Note: the PDK is modified. The flow below ran on IHP SG13G2 with a modified .lib file, in which the cells' delays, pin capacitances and power were randomly rescaled. The results are therefore not those of the original IHP SG13G2. The other PDK files (.lef, .gds, wire RC) are unchanged.

$ cat src/rtl/ptr_reg_bank.sv
// ptr_reg_bank
// Bank of NUM_REGS pointer registers, each split into a low and a high
// half of BYTE_W bits. Supports byte/word loads, full-width INC/DEC and
// indexed add of an unsigned (IDXU) or signed (IDXS) offset to the low byte.
//
// Build option PTR_BANK_FIXUP_EN:
//   defined   - a carry/borrow out of the low byte on IDX* is applied to the
//               high byte in a second FIXUP cycle (6502-style timing). During
//               that cycle op_ready is low and the register shows the
//               dummy-read address (corrected low, uncorrected high).
//   undefined - IDX* performs the full-width add in one cycle; op_ready is
//               tied high and busy_sel tied to 0.
//
// Ports:
//   clk, rst_n          clock, asynchronous active-low reset
//   op_valid, op_ready  operation handshake (accept = op_valid & op_ready)
//   op                  0 NOP,1 LDL,2 LDH,3 LDW,4 INC,5 DEC,6 IDXU,7 IDXS
//   wr_sel              target register (>= NUM_REGS: accepted, no effect)
//   din_l, din_h        load data
//   offset              index offset for IDXU/IDXS
//   rd_sel              register shown on addr_l/addr_h (combinational)
//   addr_l, addr_h      selected register halves
//   page_cross          one-cycle pulse after an IDX* crossing a page
//   busy_sel            register under fix-up, 0 when idle
module ptr_reg_bank #(
    parameter int NUM_REGS = 3,
    parameter int BYTE_W   = 8,
    parameter int SEL_W    = 2
) (
    input  logic              clk,
    input  logic              rst_n,
    input  logic              op_valid,
    output logic              op_ready,
    input  logic [2:0]        op,
    input  logic [SEL_W-1:0]  wr_sel,
    input  logic [BYTE_W-1:0] din_l,
    input  logic [BYTE_W-1:0] din_h,
    input  logic [BYTE_W-1:0] offset,
    input  logic [SEL_W-1:0]  rd_sel,
    output logic [BYTE_W-1:0] addr_l,
    output logic [BYTE_W-1:0] addr_h,
    output logic              page_cross,
    output logic [SEL_W-1:0]  busy_sel
);

    localparam logic [2:0] OP_NOP  = 3'd0;
    localparam logic [2:0] OP_LDL  = 3'd1;
    localparam logic [2:0] OP_LDH  = 3'd2;
    localparam logic [2:0] OP_LDW  = 3'd3;
    localparam logic [2:0] OP_INC  = 3'd4;
    localparam logic [2:0] OP_DEC  = 3'd5;
    localparam logic [2:0] OP_IDXU = 3'd6;
    localparam logic [2:0] OP_IDXS = 3'd7;

    localparam int PTR_W = 2 * BYTE_W;

    // Offset widened to the full pointer width: sign-extended for IDXS,
    // zero-extended for IDXU.
    function automatic logic signed [PTR_W-1:0] extend_offset(
        input logic [BYTE_W-1:0] off,
        input logic              is_signed
    );
        logic sign_bit;
        sign_bit = is_signed & off[BYTE_W-1];
        return {{BYTE_W{sign_bit}}, off};
    endfunction

    logic [BYTE_W-1:0] reg_l [NUM_REGS];
    logic [BYTE_W-1:0] reg_h [NUM_REGS];

    logic              accept;
    logic              sel_ok;
    logic [BYTE_W-1:0] cur_l;
    logic [BYTE_W-1:0] cur_h;
    logic [BYTE_W-1:0] nxt_l;
    logic [BYTE_W-1:0] nxt_h;
    logic [BYTE_W:0]   sum_l;
    logic              is_idx;
    logic              off_neg;
    logic              cross_up;
    logic              cross_dn;
    logic              crossing;
    logic              page_cross_p1;

    assign accept = op_valid & op_ready;
    assign sel_ok = (32'(wr_sel) < NUM_REGS);
    assign is_idx = (op == OP_IDXU) || (op == OP_IDXS);

    // Current contents of the write target (0 when out of range).
    always_comb begin
        cur_l = '0;
        cur_h = '0;
        for (int i = 0; i < NUM_REGS; i++) begin
            if (wr_sel == SEL_W'(i)) begin
                cur_l = reg_l[i];
                cur_h = reg_h[i];
            end
        end
    end

    // Read port: zero-latency view of rd_sel.
    always_comb begin
        addr_l = '0;
        addr_h = '0;
        for (int i = 0; i < NUM_REGS; i++) begin
            if (rd_sel == SEL_W'(i)) begin
                addr_l = reg_l[i];
                addr_h = reg_h[i];
            end
        end
    end

    // Low-byte carry detection. A negative offset always produces an
    // unsigned carry unless the result wrapped below zero, so "no carry"
    // with a negative offset is a borrow.
    assign sum_l    = {1'b0, cur_l} + {1'b0, offset};
    assign off_neg  = (op == OP_IDXS) & offset[BYTE_W-1];
    assign cross_up = sum_l[BYTE_W] & ~off_neg;
    assign cross_dn = ~sum_l[BYTE_W] & off_neg;
    assign crossing = is_idx & (cross_up | cross_dn);

    always_comb begin
        logic [PTR_W-1:0] full;
        nxt_l = cur_l;
        nxt_h = cur_h;
        full  = {cur_h, cur_l};
        case (op)
            OP_LDL: nxt_l = din_l;
            OP_LDH: nxt_h = din_h;
            OP_LDW: begin
                nxt_l = din_l;
                nxt_h = din_h;
            end
            OP_INC: {nxt_h, nxt_l} = full + PTR_W'(1);
            OP_DEC: {nxt_h, nxt_l} = full - PTR_W'(1);
            OP_IDXU, OP_IDXS: begin
`ifdef PTR_BANK_FIXUP_EN
                nxt_l = sum_l[BYTE_W-1:0];
`else
                {nxt_h, nxt_l} = full + PTR_W'(extend_offset(offset, op == OP_IDXS));
`endif
            end
            OP_NOP:  ;
            default: ;
        endcase
    end

`ifdef PTR_BANK_FIXUP_EN
    typedef enum logic {
        ST_IDLE  = 1'b0,
        ST_FIXUP = 1'b1
    } state_t;

    state_t           state;
    state_t           state_nxt;
    logic [SEL_W-1:0] fix_sel;
    logic             fix_dec;

    always_ff @(posedge clk or negedge rst_n) begin
        if (!rst_n) begin
            state   <= ST_IDLE;
            fix_sel <= '0;
            fix_dec <= 1'b0;
        end else begin
            state <= state_nxt;
            if (state == ST_IDLE && state_nxt == ST_FIXUP) begin
                fix_sel <= wr_sel;
                fix_dec <= cross_dn;
            end
        end
    end

    always_comb begin
        state_nxt = state;
        op_ready  = 1'b0;
        busy_sel  = '0;
        case (state)
            ST_IDLE: begin
                op_ready = 1'b1;
                if (accept && sel_ok && crossing) state_nxt = ST_FIXUP;
            end
            ST_FIXUP: begin
                busy_sel  = fix_sel;
                state_nxt = ST_IDLE;
            end
            default: state_nxt = ST_IDLE;
        endcase
    end
`else
    assign op_ready = 1'b1;
    assign busy_sel = '0;
`endif

    // ---- register update / page_cross stage ----
    always_ff @(posedge clk or negedge rst_n) begin
        if (!rst_n) begin
            for (int i = 0; i < NUM_REGS; i++) begin
                reg_l[i] <= '0;
                reg_h[i] <= '0;
            end
            page_cross_p1 <= 1'b0;
        end else begin
            page_cross_p1 <= accept & sel_ok & crossing;
            for (int i = 0; i < NUM_REGS; i++) begin
                if (accept && wr_sel == SEL_W'(i)) begin
                    reg_l[i] <= nxt_l;
                    reg_h[i] <= nxt_h;
                end
`ifdef PTR_BANK_FIXUP_EN
                // No op can be accepted in FIXUP, so this never collides
                // with the write above.
                if (state == ST_FIXUP && fix_sel == SEL_W'(i)) begin
                    reg_h[i] <= fix_dec ? reg_h[i] - BYTE_W'(1)
                                        : reg_h[i] + BYTE_W'(1);
                end
`endif
            end
        end
    end

    assign page_cross = page_cross_p1;

endmodule

$ cat config.mk
export PLATFORM = ihp-sg13g2
export DESIGN_NAME = ptr_reg_bank
export DESIGN_NICKNAME = d
export VERILOG_FILES = /design/src/rtl/ptr_reg_bank.sv
export SDC_FILE = /design/constraint.sdc
export NUM_CORES = 1
export LEC_CHECK = 0
export BUFFER_PORTS_ARGS = -buffer_cell sg13g2_buf_4
export CORE_ASPECT_RATIO = 0.5
export CORE_MARGIN = 22
export CORE_UTILIZATION = 34
export CTS_CLUSTER_DIAMETER = 60
export DETAILED_ROUTE_END_ITERATION = 10
export LIB_FILES = /design/modified/sg13g2_stdcell_typ_1p20V_25C.lib
export SLEW_MARGIN = 0
export SYNTH_ARGS = -nofsm -noshare
export SYNTH_HDL_FRONTEND = slang
export SYNTH_SLANG_ARGS = --single-unit
export TNS_END_PERCENT = 30
$ cat constraint.sdc
create_clock -name clk -period 2.75 [get_ports clk]
set_input_delay 0.55 -clock clk [delete_from_list [all_inputs] [get_ports clk]]
set_output_delay 0.55 -clock clk [all_outputs]
set_load 0.02 [all_outputs]
$ cat ihp-sg13g2_excerpts/config.mk
# From ihp-sg13g2/config.mk (excerpt)
# The design's config.mk overrides what is set with ?=.
export DONT_USE_CELLS += \
sg13g2_lgcp_1 \
sg13g2_sighold \
sg13g2_slgcp_1 \
sg13g2_dfrbp_2
export CORE_MARGIN ?= 17.5
export PLACE_DENSITY ?= 0.65
export MIN_ROUTING_LAYER    ?= Metal2
export MAX_ROUTING_LAYER    ?= Metal5
$ cat ihp-sg13g2_excerpts/tech.lef
# From ihp-sg13g2/lef/sg13g2_tech.lef (excerpt)
LAYER Metal1
  TYPE ROUTING ;
  DIRECTION HORIZONTAL ;
  PITCH 0.42 ;
  WIDTH 0.16 ;
END Metal1
LAYER Metal2
  TYPE ROUTING ;
  DIRECTION VERTICAL ;
  PITCH 0.48 ;
  WIDTH 0.20 ;
END Metal2
LAYER Metal3
  TYPE ROUTING ;
  DIRECTION HORIZONTAL ;
  PITCH 0.42 ;
  WIDTH 0.20 ;
END Metal3
LAYER Metal4
  TYPE ROUTING ;
  DIRECTION VERTICAL ;
  PITCH 0.48 ;
  WIDTH 0.20 ;
END Metal4
LAYER Metal5
  TYPE ROUTING ;
  DIRECTION HORIZONTAL ;
  PITCH 0.42 ;
  WIDTH 0.20 ;
END Metal5
# From ihp-sg13g2/lef/sg13g2_stdcell.lef (excerpt)
SITE CoreSite
  CLASS CORE ;
  SIZE 0.48 BY 3.78 ;
END CoreSite
$ cat ihp-sg13g2_excerpts/setRC.tcl
# From ihp-sg13g2/setRC.tcl (excerpt)
# kohm/um and pF/um, for estimates until the routed wires are extracted.
set_layer_rc -layer Metal2 -resistance 2.53519E-03 -capacitance 1.69121E-04
set_layer_rc -layer Metal3 -resistance 1.54329E-03 -capacitance 1.82832E-04
set_layer_rc -layer Metal4 -resistance 6.31424E-04 -capacitance 1.66454E-04
set_layer_rc -layer Metal5 -resistance 6.84051E-04 -capacitance 8.57431E-05
set_wire_rc -signal -resistance 2.07259E-03 -capacitance 1.73072E-04
set_wire_rc -clock -resistance 2.48603E-03 -capacitance 1.44812E-04
$ cat ihp-sg13g2_excerpts/modified/cells.lib
/* modified .lib (not the original values) */
/* Excerpt of the modified library that the flow read. Cells: for some kinds of gate, the type with
   the most instances after synthesis. It also covers part of the worst setup path after synthesis.
   Delay tables are given for some arcs of that path, cut to the rows and columns near its slews and
   loads. Where several tables fit an arc's edges, the slowest sets its delay; tables that set no
   delay on this path are left out. The other tables are samples, cut to their first index points.
   Other cells, attributes and tables are omitted. */
/* /design/modified/sg13g2_stdcell_typ_1p20V_25C.lib (modified) */
library (sg13g2_stdcell_typ_1p20V_25C) {
  delay_model : table_lookup;
  capacitive_load_unit (1,pf);
  leakage_power_unit : "1pW";
  time_unit : "1ns";
  voltage_unit : "1V";
  nom_voltage : 1.2;
  power_lut_template (POWER_7x7ds1) {
    variable_1 : input_transition_time;
    variable_2 : total_output_net_capacitance;
  }
  lu_table_template (TIMING_DELAY_7x7ds1) {
    variable_1 : input_net_transition;
    variable_2 : total_output_net_capacitance;
  }
  power_lut_template (passive_POWER_7x1ds1) {
    variable_1 : input_transition_time;
  }
  cell (sg13g2_a21o_2) {
    area : 14.5152;
    pin (X) {
      direction : "output";
      function : "((A1*A2)+B1)";
      timing () {
        related_pin : "A1";
        timing_sense : positive_unate;
        timing_type : combinational;
        when : "!B1";
        cell_rise (TIMING_DELAY_7x7ds1) {
          index_1 ("0.174, 0.3294");
          index_2 ("0.001, 0.0468");
          values ( \
            "0.158844, 0.242206", \
            "0.200711, 0.288134" \
          );
        }
      }
    }
    pin (A1) {
      direction : "input";
      capacitance : 0.00400025;
    }
    pin (A2) {
      direction : "input";
      capacitance : 0.00399148;
    }
    pin (B1) {
      direction : "input";
      capacitance : 0.00379297;
    }
  }
  cell (sg13g2_a21oi_1) {
    area : 9.072;
    cell_leakage_power : 190.032;
    pin (Y) {
      direction : "output";
      function : "!((A1*A2)+B1)";
    }
    pin (A1) {
      direction : "input";
      capacitance : 0.00415921;
    }
    pin (A2) {
      direction : "input";
      capacitance : 0.0042083;
    }
    pin (B1) {
      direction : "input";
      capacitance : 0.00397204;
    }
  }
  cell (sg13g2_and2_1) {
    area : 9.072;
    cell_leakage_power : 172.013;
    pin (X) {
      direction : "output";
      function : "(A*B)";
      timing () {
        related_pin : "A";
        timing_sense : positive_unate;
        timing_type : combinational;
        cell_rise (TIMING_DELAY_7x7ds1) {
          index_1 ("0.0186, 0.0966, 0.174");
          index_2 ("0.001, 0.0234");
          values ( \
            "0.0424304, 0.0864525", \
            "0.0630318, 0.107677", \
            "0.076551, 0.121725" \
          );
        }
      }
    }
    pin (A) {
      direction : "input";
      capacitance : 0.00292394;
    }
    pin (B) {
      direction : "input";
      capacitance : 0.00291654;
    }
  }
  cell (sg13g2_buf_1) {
    area : 7.2576;
    cell_leakage_power : 293.443;
    pin (X) {
      direction : "output";
      function : "A";
    }
    pin (A) {
      direction : "input";
      capacitance : 0.00328192;
    }
  }
  cell (sg13g2_buf_8) {
    area : 23.5872;
    pin (X) {
      direction : "output";
      function : "A";
      timing () {
        related_pin : "A";
        timing_sense : positive_unate;
        timing_type : combinational;
        cell_fall (TIMING_DELAY_7x7ds1) {
          index_1 ("0.0186, 0.0966");
          index_2 ("0.001, 0.1872");
          values ( \
            "0.0624104, 0.127298", \
            "0.099196, 0.165281" \
          );
        }
      }
    }
    pin (A) {
      direction : "input";
      capacitance : 0.0124204;
    }
  }
  cell (sg13g2_dfrbpq_1) {
    area : 48.9888;
    cell_leakage_power : 801.51;
    pin (Q) {
      direction : "output";
      function : "IQ";
      timing () {
        related_pin : "CLK";
        timing_sense : non_unate;
        timing_type : rising_edge;
        cell_rise (TIMING_DELAY_7x7ds1) {
          index_1 ("0.0186, 0.0966");
          index_2 ("0.001, 0.0234, 0.039");
          values ( \
            "0.112545, 0.15952, 0.190708", \
            "0.139596, 0.186985, 0.218256" \
          );
        }
      }
    }
    pin (CLK) {
      direction : "input";
      capacitance : 0.00310204;
      internal_power () {
        rise_power (passive_POWER_7x1ds1) {
          index_1 ("0.0186, 0.0966, 0.174");
          values ( \
            "0.0177853, 0.0171634, 0.0172059" \
          );
        }
      }
    }
    pin (D) {
      direction : "input";
      capacitance : 0.00158997;
    }
    pin (RESET_B) {
      direction : "input";
      capacitance : 0.00569706;
    }
    ff (IQ,IQN) {
      clear : "RESET_B'";
      clocked_on : "CLK";
      next_state : "D";
    }
  }
  cell (sg13g2_inv_1) {
    area : 5.4432;
    cell_leakage_power : 86.3144;
    pin (Y) {
      direction : "output";
      function : "!(A)";
      timing () {
        related_pin : "A";
        timing_sense : negative_unate;
        timing_type : combinational;
        cell_rise (TIMING_DELAY_7x7ds1) {
          index_1 ("0.0186, 0.0966, 0.174");
          index_2 ("0.001, 0.0234, 0.039");
          values ( \
            "0.0193308, 0.0798031, 0.120449", \
            "0.0374434, 0.119736, 0.162001", \
            "0.0464917, 0.151368, 0.198563" \
          );
        }
      }
    }
    pin (A) {
      direction : "input";
      capacitance : 0.00395708;
    }
  }
  cell (sg13g2_mux2_1) {
    area : 18.144;
    cell_leakage_power : 645.408;
    pin (X) {
      direction : "output";
      function : "(!S*A0)+(S*A1)";
      timing () {
        related_pin : "A0";
        timing_sense : positive_unate;
        timing_type : combinational;
        cell_rise (TIMING_DELAY_7x7ds1) {
          index_1 ("0.0186, 0.0966, 0.174");
          index_2 ("0.001, 0.0234, 0.039");
          values ( \
            "0.0489904, 0.092782, 0.120308", \
            "0.0710123, 0.11501, 0.142596", \
            "0.0859981, 0.13055, 0.158224" \
          );
        }
      }
      internal_power () {
        related_pin : "S";
        rise_power (POWER_7x7ds1) {
          index_1 ("0.0186, 0.0966");
          index_2 ("0.001, 0.0234, 0.039");
          values ( \
            "0.0166105, 0.017307, 0.0173573", \
            "0.0164433, 0.0171045, 0.0172114" \
          );
        }
      }
    }
    pin (A0) {
      direction : "input";
      capacitance : 0.00311422;
    }
    pin (A1) {
      direction : "input";
      capacitance : 0.00323076;
    }
    pin (S) {
      direction : "input";
      capacitance : 0.00565635;
    }
  }
  cell (sg13g2_nand2_1) {
    area : 7.2576;
    cell_leakage_power : 115.369;
    pin (Y) {
      direction : "output";
      function : "!(A*B)";
    }
    pin (A) {
      direction : "input";
      capacitance : 0.00343426;
    }
    pin (B) {
      direction : "input";
      capacitance : 0.00354396;
    }
  }
  cell (sg13g2_nand3_1) {
    area : 9.072;
    pin (Y) {
      direction : "output";
      function : "!(A*B*C)";
      timing () {
        related_pin : "C";
        timing_sense : negative_unate;
        timing_type : combinational;
        cell_fall (TIMING_DELAY_7x7ds1) {
          index_1 ("0.0186, 0.0966, 0.174");
          index_2 ("0.001, 0.0234");
          values ( \
            "0.0320046, 0.107807", \
            "0.04642, 0.125307", \
            "0.0559378, 0.140102" \
          );
        }
      }
    }
    pin (A) {
      direction : "input";
      capacitance : 0.00342693;
    }
    pin (B) {
      direction : "input";
      capacitance : 0.00358129;
    }
    pin (C) {
      direction : "input";
      capacitance : 0.00354521;
    }
  }
  cell (sg13g2_nor2_1) {
    area : 7.2576;
    cell_leakage_power : 130.19;
    pin (Y) {
      direction : "output";
      function : "!(A+B)";
    }
    pin (A) {
      direction : "input";
      capacitance : 0.00431777;
    }
    pin (B) {
      direction : "input";
      capacitance : 0.00414507;
    }
  }
  cell (sg13g2_nor2_2) {
    area : 10.8864;
    pin (Y) {
      direction : "output";
      function : "!(A+B)";
      timing () {
        related_pin : "A";
        timing_sense : negative_unate;
        timing_type : combinational;
        cell_fall (TIMING_DELAY_7x7ds1) {
          index_1 ("0.174, 0.3294");
          index_2 ("0.0234, 0.039, 0.0648");
          values ( \
            "0.103018, 0.126491, 0.159073", \
            "0.138063, 0.169193, 0.211702" \
          );
        }
      }
    }
    pin (A) {
      direction : "input";
      capacitance : 0.00824071;
    }
    pin (B) {
      direction : "input";
      capacitance : 0.00795813;
    }
  }
  cell (sg13g2_o21ai_1) {
    area : 9.072;
    cell_leakage_power : 174.763;
    pin (Y) {
      direction : "output";
      function : "!((A1+A2)*B1)";
      timing () {
        related_pin : "A1";
        timing_sense : negative_unate;
        timing_type : combinational;
        cell_rise (TIMING_DELAY_7x7ds1) {
          index_1 ("0.0186, 0.0966, 0.174");
          index_2 ("0.001, 0.0234");
          values ( \
            "0.046789, 0.156539", \
            "0.0667438, 0.179222", \
            "0.0797188, 0.198635" \
          );
        }
      }
      internal_power () {
        related_pin : "B1";
        rise_power (POWER_7x7ds1) {
          index_1 ("0.0186, 0.0966");
          index_2 ("0.001, 0.0234");
          values ( \
            "0.00303801, 0.00395928", \
            "0.00276288, 0.00353588" \
          );
        }
      }
    }
    pin (A1) {
      direction : "input";
      capacitance : 0.00509104;
    }
    pin (A2) {
      direction : "input";
      capacitance : 0.00504431;
    }
    pin (B1) {
      direction : "input";
      capacitance : 0.00484654;
    }
  }
  cell (sg13g2_or3_1) {
    area : 12.7008;
    cell_leakage_power : 147.527;
    pin (X) {
      direction : "output";
      function : "(A+B+C)";
      timing () {
        related_pin : "A";
        timing_sense : positive_unate;
        timing_type : combinational;
        cell_rise (TIMING_DELAY_7x7ds1) {
          index_1 ("0.0186, 0.0966");
          index_2 ("0.001, 0.0234, 0.039");
          values ( \
            "0.0600375, 0.122943, 0.163594", \
            "0.0980611, 0.161334, 0.201947" \
          );
        }
      }
    }
    pin (A) {
      direction : "input";
      capacitance : 0.00293148;
    }
    pin (B) {
      direction : "input";
      capacitance : 0.00285622;
    }
    pin (C) {
      direction : "input";
      capacitance : 0.00271548;
    }
  }
  cell (sg13g2_tiehi) {
    area : 7.2576;
    cell_leakage_power : 144.004;
    pin (L_HI) {
      direction : "output";
      function : "1";
    }
  }
  cell (sg13g2_xnor2_1) {
    area : 14.5152;
    cell_leakage_power : 303.837;
    pin (Y) {
      direction : "output";
      function : "!(A^B)";
      timing () {
        related_pin : "A";
        timing_sense : positive_unate;
        timing_type : combinational;
        when : "B";
        cell_fall (TIMING_DELAY_7x7ds1) {
          index_1 ("0.0186, 0.0966");
          index_2 ("0.001, 0.0234");
          values ( \
            "0.0562425, 0.132681", \
            "0.0843199, 0.160918" \
          );
        }
      }
    }
    pin (A) {
      direction : "input";
      capacitance : 0.00562179;
    }
    pin (B) {
      direction : "input";
      capacitance : 0.00508831;
    }
  }
}
Results with the modified .lib:
# Cells and area after synthesis, for the excerpt's cell types
# cell n area_um2
set synth_cell_usage {}
lappend synth_cell_usage {nand2_1 88 638.7}
lappend synth_cell_usage {o21ai_1 74 671.3}
lappend synth_cell_usage {a21oi_1 51 462.7}
lappend synth_cell_usage {dfrbpq_1 49 2400.5}
lappend synth_cell_usage {nor2_1 42 304.8}
lappend synth_cell_usage {buf_1 38 275.8}
lappend synth_cell_usage {mux2_1 36 653.2}
lappend synth_cell_usage {xnor2_1 22 319.3}
lappend synth_cell_usage {nand3_1 22 199.6}
lappend synth_cell_usage {inv_1 14 76.2}
lappend synth_cell_usage {and2_1 10 90.7}
lappend synth_cell_usage {buf_8 4 94.3}
lappend synth_cell_usage {or3_1 2 25.4}
lappend synth_cell_usage {a21o_2 1 14.5}
lappend synth_cell_usage {nor2_2 1 10.9}
lappend synth_cell_usage {tiehi 1 7.3}
lappend synth_cell_usage {{other types (21)} 146 1686.4}
lappend synth_cell_usage {{all cells} 601 7931.5}

# Cell delays on the worst setup path before layout
# OpenSTA, ideal clock, no wires.
dict set report synth_path_start {
  kind {input -> register}
  port_arrival_ns 0.5500
}
# cell arc edges input_slew_ns fanout load_cap_pF cell_delay_ns
set synth_path_arcs {}
lappend synth_path_arcs {buf_16 A->X rise->rise 0.0000 10 0.0622 0.0585}
lappend synth_path_arcs {nor2b_2 A->Y rise->fall 0.0282 1 0.0122 0.0318}
lappend synth_path_arcs {buf_8 A->X fall->fall 0.0311 7 0.0373 0.0810}
lappend synth_path_arcs {a22oi_1 A2->Y fall->rise 0.0295 5 0.0240 0.2101}
lappend synth_path_arcs {a21o_2 A1->X rise->rise 0.2478 3 0.0103 0.1961}
lappend synth_path_arcs {nand3_1 C->Y rise->fall 0.0486 5 0.0187 0.0985}
lappend synth_path_arcs {a22oi_1 A1->Y fall->rise 0.1007 3 0.0150 0.1776}
lappend synth_path_arcs {nor2_2 A->Y rise->fall 0.1743 5 0.0262 0.1072}
lappend synth_path_arcs {xnor2_1 B->Y fall->fall 0.0727 2 0.0084 0.0987}
lappend synth_path_arcs {xnor2_1 A->Y fall->fall 0.0558 1 0.0041 0.0802}
lappend synth_path_arcs {a221oi_1 A2->Y fall->rise 0.0397 3 0.0147 0.2614}
lappend synth_path_arcs {a21oi_1 A1->Y rise->fall 0.2624 1 0.0016 0.1104}
dict set report synth_capture {
  arrival_ns 2.0614
  required_ns 2.6511
  setup_slack_ns 0.5897
}

Results with the modified .lib:
==> out/qor.yml <==
outcome: "finished clean"
h-tree-depth: 3
fp-row-count: 28
first_iter_violations: 409
nets: 717
hold_class: "register to register"
r2r_cells: 12
synth_top_area_share_pct: 30.3
comb_power_share_pct: 32.1
place_ws_ns: 0.184
drc: 0
r2r-end: "reg_h[22]"
cp_max_fo: 8
rsz0062_at_grt: "no"
synthesis.area_sq_um: 7930
gp_congestion: 0.493
multi_input_area_sq_um: 4870
synth_seq_cells: 49
peakVddDrop_uv: 8050
crit_chain: "buf_4, nor2b_2, buf_1, a22oi_1, nor2_1, nand2_1, nor4_1, a22oi_1, xor2_1, a221oi_1, a21oi_1"
hold_end: "reg_l[1]"
diodes: 0
synth_top_cell_by_area: "dfrbpq_1"
ioPinCount: 54
max_slew.worst_pin.slew_ns: 0.482
fin_hold_ws_ns: 0.208
grt_max_degree: 9
yosys.cell_types.count: 37
wl_mm: 19.3
floorplan.initialDensity_pct: 34.8
r2r_slack_ns: 0.84
overflow: 0
cp.required_ns: 2.85
vias: 4496
via_per_inst: 6.53
slew_violations: 0
relSlewSlack_pct: 80.8
seq_area_sq_um: 2400
start_kind: "input pin"
totalPowerFinal_mw: 3.90
cts_sinks: 49
crit_top_cell: "a22oi_1"
path_clk_slew_ns: 0.03
syn_inst: 601
clkPwrFrac_pct: 15.1
max_stage_delay_ns: 0.35
hold_depth: 2
grt_pass1_wl_mm: 30.3
clk_latency_ns: 0.19
finClkSkew_ns: 0.00465
port_buffers: 50
cts-buffers-inserted: 9
pwr-share-seq_pct: 52.9
num-fill-cells: 1462
route.antenna.remaining_nets: 0
most-common-layout-cells: "nand2_1 (88), buf_1 (78), o21ai_1 (74)"
max_freq_mhz: 417
cts_setup_buffers: 0
p_per_area_nw_per_um2: 435
setup_violations: 0
grtUsageTotal_pct: 6.44
grt_pass1_vias: 4538
finalWorstSetupSlack_ns: 0.350
ys_seq_area_share_pct: 30.3
yosys_warnings: 1
layout_commonest_cell: "nand2_1"
antenna_found_initial: 0
die_width_um: 260
tritoncts: "built"
dr.pass1.iters: 5
crit_path_top_delay_cell: "a22oi_1"
critPathCaptureType: "register"
dieArea_sq_um: 39500
finalCritPeriodShare_pct: 87.3
internal_power_mw: 2.93
die_h_um: 152
p_leak_nw: 2200
syn2layout_area_growth_pct: 12.8
ctsResizeCount: 0
root_buffer: "buf_8"
synth_area_leaders: "dfrbpq_1 (30%), o21ai_1 (8.5%), mux2_1 (8.2%), nand2_1 (8.1%), a21oi_1 (5.8%)"
dp_hpwl_mm: 16.1
synth.avg_cell_area_sq_um: 13.2
reg2reg_from: "reg_l[4]"
period_minus_slack_ns: 2.40
p_sw_uw: 964
placeableCoreArea_sq_um: 22800
cp.arrival_ns: 2.50
swShare_pct: 24.7
clockBufferDepth: 2
postCtsHoldBufs: 0
hold_violations: 0
layout-drive-gt1-share_pct: 10.8
holdCritStartpoint: "reg_l[1]"
wl_per_cell_um: 28.1
drv_fanout: 0
maxCapViolCount: 0
fin_tns_setup_ns: 0
setup.worst_path.class: "input pin to register"
synth_flop_cell: "dfrbpq_1"
tap_cells: 0
## critical path: cells and delay by family
kind,cells,cell delay (ns)
and+or+nand+nor,4,0.60
buffers and inverters,2,0.32
xor gates and xnor gates,1,0.10
AOI/OAI and AO/OA,4,0.93
## metal layers
layer / wire (um) / GRT usage (%) / vias up
Metal1: - / - / 2297
Metal2: 9370 / 15.1 / 2055
Metal3: 9290 / 11.0 / 138
Metal4: 638 / 0.0550 / 6
Metal5: 17 / 0 / -
## final cells by class
| type | instances | area share, % |
|---|---|---|
| clock buffers | 16 | 2.94 |
| flip-flops and latches | 49 | 26.8 |
| inverters | 15 | 0.933 |
| repair buffers | 127 | 14.6 |
| tie cells | 3 | 0.243 |
| multi-input cells | 478 | 54.4 |
## cells in the mapped netlist (all sizes together) (5+ instances only)
cell type and number:
and2 10, nand4 5, nor2 43, nor2b 30, xor2 6, nand3 22, buf 57, a21o 6
dfrbpq 49, and3 6, mux2 41, nand2 88, inv 15, nor4 7, a221oi 13, a21oi 51
a22oi 27, o21ai 74, xnor2 22, nor3 11
## registers in the layout, indices dropped and copies added (netlist names)
register	cells
reg_h	24
page_cross	1
reg_l	24
## worst max path at each step
| stage | end | slack (ns) | from |
|---|---|---|---|
| 6_report | reg_h[21] | 0.35 | wr_sel[0] |
| 2_1_floorplan | reg_h[16] | 0.59 | wr_sel[1] |
| 5_1_grt | reg_h[21] | 0.21 | wr_sel[0] |
| 4_1_cts | reg_h[21] | 0.39 | wr_sel[0] |
| 3_3_place_gp | reg_h[22] | 0.22 | wr_sel[1] |
| 3_5_place_dp | reg_h[21] | 0.18 | wr_sel[0] |
## kinds of logic (layout without fill, tap and decap cells)
family / after synthesis / count (layout) / synth area share, %
buffers and inverters: 72 / 158 / 8.17
AND/OR/NAND/NOR: 238 / 238 / 25.4
XOR/XNOR: 28 / 28 / 5.12
AO/OA/AOI/OAI: 171 / 171 / 21.4
other: 2 / 3 / 0.183
multiplexers: 41 / 41 / 9.49
flip-flops: 49 / 49 / 30.3
## through the flow
| step | cells | area, sq um | utilization [%] |
|---|---|---|---|
| floorplan | 602 | 7940 | - |
| global placement | 672 | 8690 | 38.1 |
| detailed placement | 672 | 8690 | 38.1 |
| CTS | 688 | 8950 | 39.2 |
| global route | 688 | 8950 | 39.2 |
| finish | 688 | 8950 | 39.2 |
## power groups by stage
stage                     Sequential, mW  Combinational (mW)  Clock, mW
after floorplan                     2.03               0.954          0
after global placement              2.07                1.23          0
after detailed placement            2.07                1.24          0
after CTS                           2.06                1.24      0.588
after global routing                2.08                1.35      0.611
final                               2.06                1.25      0.587
(Power assumes the default switching activity.)
